[config.mk]
export PLATFORM = ihp-sg13g2
export DESIGN_NAME = fifo_uart_tx
export DESIGN_NICKNAME = d
export VERILOG_FILES = /design/src/rtl/fifo_uart_tx.sv
export SDC_FILE = /design/constraint.sdc
export NUM_CORES = 1
export LEC_CHECK = 0
export BUFFER_PORTS_ARGS = -buffer_cell sg13g2_buf_2
export CAP_MARGIN = 10
export CORE_MARGIN = 25
export CORE_UTILIZATION = 38
export DETAILED_ROUTE_END_ITERATION = 7
export SYNTH_ARGS = -nofsm -noshare
export SYNTH_HDL_FRONTEND = slang
export SYNTH_SLANG_ARGS = --single-unit
[constraint.sdc]
create_clock -name clk -period 3.7 [get_ports clk]
set_clock_uncertainty 0.15 [all_clocks]
set_input_delay 0.37 -clock clk [delete_from_list [all_inputs] [get_ports clk]]
set_output_delay 0.37 -clock clk [all_outputs]
set_load 0.05 [all_outputs]
[src/rtl/fifo_uart_tx.sv]
// 8N1 serial transmitter fed from a FIFO read port with one-cycle registered read latency.
// Issues one read per frame; the bit period is latched per frame from baud_div.
//
// state | meaning
// IDLE  | line idle, waiting for enable and a non-empty FIFO
// REQ   | one-cycle FIFO read request
// WAIT  | FIFO output registered; load the byte or give up if it is not valid
// START | start bit
// DATA  | data bits, LSB first
// STOP  | stop bit; frame_done on its last cycle
module fifo_uart_tx #(
  parameter int fbits    = 8,
  parameter int div_bits = 16
) (
  input  logic                clk,
  input  logic                clr,
  input  logic [div_bits-1:0] baud_div,
  input  logic                enable,
  input  logic                fifo_empty,
  input  logic [fbits-1:0]    fifo_data,
  input  logic                fifo_data_valid,
  output logic                fifo_rd,
  output logic                txd,
  output logic                busy,
  output logic                frame_done
);

  localparam int IDX_W = (fbits > 1) ? $clog2(fbits) : 1;
  localparam logic [IDX_W-1:0] LAST_IDX = IDX_W'(fbits - 1);

  localparam logic [2:0] S_IDLE  = 3'd0;
  localparam logic [2:0] S_REQ   = 3'd1;
  localparam logic [2:0] S_WAIT  = 3'd2;
  localparam logic [2:0] S_START = 3'd3;
  localparam logic [2:0] S_DATA  = 3'd4;
  localparam logic [2:0] S_STOP  = 3'd5;

  logic [2:0]          state_q, state_d;
  logic                txd_q, txd_d;
  logic                frame_done_q, frame_done_d;
  logic [div_bits-1:0] timer_q, timer_d;
  logic [div_bits-1:0] div_q, div_d;
  logic [IDX_W-1:0]    idx_q, idx_d;
  logic [fbits-1:0]    shift_q, shift_d;
  logic                tc;

  assign tc = (timer_q == div_q);

  always_comb begin
    state_d = state_q;
    txd_d   = txd_q;
    timer_d = timer_q;
    div_d   = div_q;
    idx_d   = idx_q;
    shift_d = shift_q;
    case (state_q)
      S_IDLE: begin
        txd_d = 1'b1;
        if (enable && !fifo_empty) state_d = S_REQ;
      end
      S_REQ: state_d = S_WAIT;
      S_WAIT: begin
        if (fifo_data_valid) begin
          shift_d = fifo_data;
          div_d   = baud_div;
          timer_d = '0;
          txd_d   = 1'b0;
          state_d = S_START;
        end else begin
          state_d = S_IDLE;
        end
      end
      S_START: begin
        if (tc) begin
          timer_d = '0;
          txd_d   = shift_q[0];
          idx_d   = '0;
          state_d = S_DATA;
        end else begin
          timer_d = timer_q + 1'b1;
        end
      end
      S_DATA: begin
        if (tc) begin
          timer_d = '0;
          shift_d = shift_q >> 1;
          idx_d   = idx_q + 1'b1;
          if (idx_q == LAST_IDX) begin
            txd_d   = 1'b1;
            state_d = S_STOP;
          end else begin
            txd_d = shift_d[0];
          end
        end else begin
          timer_d = timer_q + 1'b1;
        end
      end
      S_STOP: begin
        if (tc) begin
          timer_d = '0;
          state_d = (enable && !fifo_empty) ? S_REQ : S_IDLE;
        end else begin
          timer_d = timer_q + 1'b1;
        end
      end
      default: begin
        txd_d   = 1'b1;
        state_d = S_IDLE;
      end
    endcase
    // Registered pulse: high during the STOP cycle whose timer sits at terminal count.
    frame_done_d = (state_d == S_STOP) && (timer_d == div_d);
  end

  always_ff @(posedge clk) begin
    if (clr) begin
      state_q      <= S_IDLE;
      txd_q        <= 1'b1;
      frame_done_q <= 1'b0;
      timer_q      <= '0;
      div_q        <= '0;
      idx_q        <= '0;
      shift_q      <= '0;
    end else begin
      state_q      <= state_d;
      txd_q        <= txd_d;
      frame_done_q <= frame_done_d;
      timer_q      <= timer_d;
      div_q        <= div_d;
      idx_q        <= idx_d;
      shift_q      <= shift_d;
    end
  end

  assign fifo_rd    = (state_q == S_REQ);
  assign busy       = (state_q != S_IDLE);
  assign txd        = txd_q;
  assign frame_done = frame_done_q;

endmodule

* Word level (Yosys, flattened, before mapping)
Index checks and enable logic that the tools add are counted.
Cells by class: $add $sub $neg 2, equal/unequal tests 12, mux-type cells 24, bitwise operators 1, reduce and logical (&&, ||, !) cells 12
Operators with widths (number):
- 16-bit two-way mux | 4
- 16-bit == test | 2
- 16-bit one-hot mux with 2 select lines | 1
- 3-bit two-way mux | 7
- 3-bit one-hot mux with 6 select lines | 1
- 16-bit by 1-bit adder with 16-bit output, second input constant | 1
- 8-bit two-way mux | 2
- 8-bit one-hot mux with 2 select lines | 1
- 3-bit == test, second input constant | 4
- 3-bit by 2-bit == test with 1-bit output, second input constant | 2
- 2-bit != test, second input constant | 3
- 3-bit one-hot mux with 2 select lines | 1
- 3-bit AND reduction | 2
- 1-bit two-way mux | 5
- 1-bit one-hot mux with 4 select lines | 1
- 4-bit AND reduction | 1
- 2-bit nonzero test | 2
- 3-bit by 1-bit adder with 3-bit output, second input constant | 1
- 3-bit by 1-bit == test with 1-bit output, second input constant | 1
- 3-bit zero test | 1
- 3-bit nonzero test | 1
- 3-bit OR reduction | 1
- 1-bit logical AND | 2
- 2-bit two-way mux | 1
- 3 further kinds | 3
Storage, ports and cells: register bits 48, output and inout bits 4, word-level logic and storage cells 58

* Logic depth before layout (Yosys ltp)
depth after elaboration 7, mapped depth 11

* Least setup slack after synthesis
Ideal clock, no wire load.
path type input -> register, start point input fifo_data_valid, end point register frame_done_q (netlist: frame_done), library setup time 137 ps, arrival time 1541 ps, data required time 3413 ps, path slack 1872 ps, cell stages on the path 10, buffers on the path 2, path through nand2b_1 -> buf_1 -> nor2_2 -> buf_4 -> mux2_1 -> xnor2_1 -> a221oi_1 -> o21ai_1 -> or4_1 -> nor4_2
On the way: longest elaborated chain between the ends 4
RTL lines:
- from (decl) | RTL line 21 | input logic fifo_data_valid,
- 16-bit two-way mux or 2-bit two-way mux (tied branches) | RTL line 63 | if (fifo_data_valid) begin
- 16-bit one-hot mux with 2 select lines (tied with other cells) | RTL line 56 | case (state_q)
- 16-bit == test or 3-bit == test (tied branches) | RTL line 112 | frame_done_d = (state_d == S_STOP) && (timer_d == div_d);
- 1-bit logical AND * | RTL line 112
- to (signal assigned) | RTL line 127 | frame_done_q <= frame_done_d;
- to (decl) | RTL line 40 | logic frame_done_q, frame_done_d;
Mark *: on every way between the ends. The rest lies on a longest branch, timed or not. A chain may end at the register's enable or synchronous reset.

* Worst setup path in the final report
start point register state_q[0], end point register frame_done_q (netlist: frame_done)
On the way: longest elaborated chain between the ends 5
RTL lines:
- from (decl) | RTL line 38 | logic [2:0] state_q, state_d;
- from (signal assigned) | RTL line 125 | state_q <= state_d;
- 3-bit == test (tied with other cells) | RTL line 56
- 3-bit OR reduction (no line) or 3-bit two-way mux (tied branches)
- 16-bit one-hot mux with 2 select lines or 3-bit one-hot mux with 6 select lines (tied branches) | RTL line 56
- 16-bit == test or 3-bit == test (tied branches) | RTL line 112
- 1-bit logical AND * | RTL line 112
Marks and branches as above.

==> reports/qor.yml <==
synthTopCellsByCount: "nor2_1 (61), dfrbpq_1 (48), a21oi_1 (45)"
postCtsResizedCells: 0
placed_area_um2: 6830
grt_max_degree: 9
grtUsageTotal: 0.0565
grt_pass1_vias: 3359
r2r_slack_ns: 1.42
gr-total-overflow: 0
num_io_pins: 33
clk_pin_slew_ns: 0.05
hold_class: "reg -> reg"
areaGrowthSynthToFinish_pct: 7.61
grt_pass1_wl_um: 21600
max-cap-violations: 0
swShare: 0.183
cts_made_buffers: 9
synth.distinct_cells: 34
core-area_um2: 16700
antenna_found_initial: 0
p_int_w: 0.000830
ys.flop_type: "dfrbpq_1"
final_cells: 538
synthCells: 459
crit_fanout: 8
synth_comb_area_leader: "simple AND/OR/NAND/NOR gates"
fin_area_um2: 6960
fin_crit_sh: 0.616
chipHeight_um: 180
num-nets-final: 569
initial_utilization: 0.388
drtIter0Drc: 342
synth_top_area_frac: 0.364
die_w_um: 180
dr_wl_metal3_um: 5840
avgSynthCellArea_um2: 14.1
powerDensity_nw_per_um2: 146
pwr-share-seq: 0.698
reg2regPathDepth: 10
fin_setup_tns_ns: 0
yosysMostFrequentCell: "nor2_1"
r2r-end: "frame_done"
yosys.area.top_type: "dfrbpq_1"
whs_ns: 0.165
yosys_warnings: 1
synth_seq_cells: 48
dr_wl_metal4_um: 874
power_frac_clock: 0.204
synth-simple-area-share: 0.275
leakage_nw: 618
syn-cell-area_um2: 6460
first_pass_iters: 4
cts_root_buf: "buf_4"
rsz0062_at_grt: "false"
clock_sinks: 48
portBuffers: 32
synth_top_cells_by_area: "dfrbpq_1 (36%), nor2_1 (6.8%), a21oi_1 (6.3%)"
period_minus_slack_ns: 2.28
slew_headroom: 0.777
clockBufferDepth: 2
ctsHoldBuffers: 0
tap_cells: 0
setup_viol: 0
dpl.cell_count: 529
yosysSeqAreaShare: 0.364
vias: 3438
wl_metal2_um: 6880
start_kind: "flop"
synth_mux_area_frac: 0.0225
endpoint_kind: "flop"
htree_levels: 3
p_sw_w: 0.000186
drv_slew: 0
crit_type: "reg -> reg"
antenna_left: 0
drc: 0
synth_xor_area_frac: 0.0606
outcome: "finished, final reports clean"
cts_tree: "done"
globalplace.congestion: 0.491
drive_above_1_share: 0.0874
vias_per_cell: 6.39
cts_setup_buffers: 0
ir_drop_mv: 1.98
wl_per_cell_um: 25.4
diodes: 0
endpoint: "frame_done"
worst_pin_slew_ns: 0.558
wl_um: 13600
clk_latency_ns: 0.24
finalHoldViolCount: 0
dpl.hpwl_um: 10900
worstPathArrival_ns: 2.23
startpoint: "state_q[0]"
fmax_mhz: 439
row_count: 34
drv_fanout: 0
dieArea_um2: 32600
cp.required_ns: 3.65
synth-compound-area-share: 0.182
p_comb_frac: 0.098
regToRegStartpoint: "state_q[0]"
## how the worst min path moves through the flow
stage | depth (start not counted) | slack [ns] | to | start
6_report | 2 | 0.17 | shift_q[2] | shift_q[2]
5_1_grt | 3 | 0.18 | shift_q[7] | fifo_data[7]
4_1_cts | 2 | 0.17 | shift_q[2] | shift_q[2]
3_5_place_dp | 2 | 0.15 | shift_q[7] | shift_q[7]
3_3_place_gp | 2 | 0.15 | shift_q[4] | shift_q[4]
2_1_floorplan | 2 | 0.13 | shift_q[7] | shift_q[7]
## routing by layer
metal / track usage / vias up / share of wire
Metal1: - / 1742 / -
Metal5: 0.000425 / - / 0.0041
Metal2: 0.146 / 1542 / 0.50
Metal3: 0.0860 / 147 / 0.43
Metal4: 0.000675 / 7 / 0.064
## logic make-up (layout without fill, tap and decap cells)
logic type,count (synthesis),in the layout
other,1,48
multiplexers,8,8
buffers and inverters,61,93
AND/OR/NAND/NOR,198,198
XOR/XNOR,27,27
flip-flops,48,48
AO/OA/AOI/OAI,116,116
## registers in the layout, summed over array words and instances, names as in the netlist
name        count
frame_done      1
txd             1
shift_q         8
timer_q        16
div_q          16
state_q         3
idx_q           3
## critical path, cell delays in order (launching register included)
cell,delay (ns)
dfrbpq_1,0.23
buf_1,0.15
nand2b_1,0.21
nor2_2,0.27
buf_1,0.23
mux2_1,0.21
xnor2_1,0.10
a221oi_1,0.16
o21ai_1,0.07
or4_1,0.25
nor4_2,0.13
## stage by stage
step | worst slack [ns] | utilization | total power [W]
floorplan | 1.87 | - | 0.000797
global placement | 1.45 | 0.410 | 0.000817
detailed placement | 1.40 | 0.410 | 0.000818
CTS | 1.38 | 0.418 | 0.00103
global route | 1.24 | 0.418 | 0.00106
finish | 1.42 | 0.418 | 0.00102
## power groups by stage
stage / registers [W] / logic, W / clock network [W]
2_1_floorplan: 0.000719 / 0.0000777 / 0
3_3_place_gp: 0.000720 / 0.0000977 / 0
3_5_place_dp: 0.000720 / 0.0000980 / 0
4_1_cts: 0.000709 / 0.0000985 / 0.000218
5_1_grt: 0.000709 / 0.000110 / 0.000240
6_report: 0.000710 / 0.0000991 / 0.000208
## placed cells by master, fill, tap and decap left out, types with 8 or more instances in the layout
| master | count |
|---|---|
| a21o_1 | 8 |
| a21oi_1 | 45 |
| a221oi_1 | 12 |
| a22oi_1 | 15 |
| buf_1 | 33 |
| buf_2 | 32 |
| buf_4 | 9 |
| dfrbpq_1 | 48 |
| inv_1 | 19 |
| mux2_1 | 8 |
| nand2_1 | 20 |
| nand2b_1 | 8 |
| nand3_1 | 20 |
| nand4_1 | 12 |
| nor2_1 | 61 |
| nor2b_1 | 19 |
| nor3_1 | 14 |
| nor4_1 | 11 |
| o21ai_1 | 35 |
| tiehi | 48 |
| xnor2_1 | 9 |
| xor2_1 | 18 |
## final cells by class
class	count	area, µm²
Inverter	19	103
Multi-Input combinational cell	349	3490
Clock buffer	9	131
Tie cell	48	348
Fill cell	1094	9700
Timing Repair Buffer	65	530
Sequential cell	48	2350
Power figures use the tool's default switching activity.
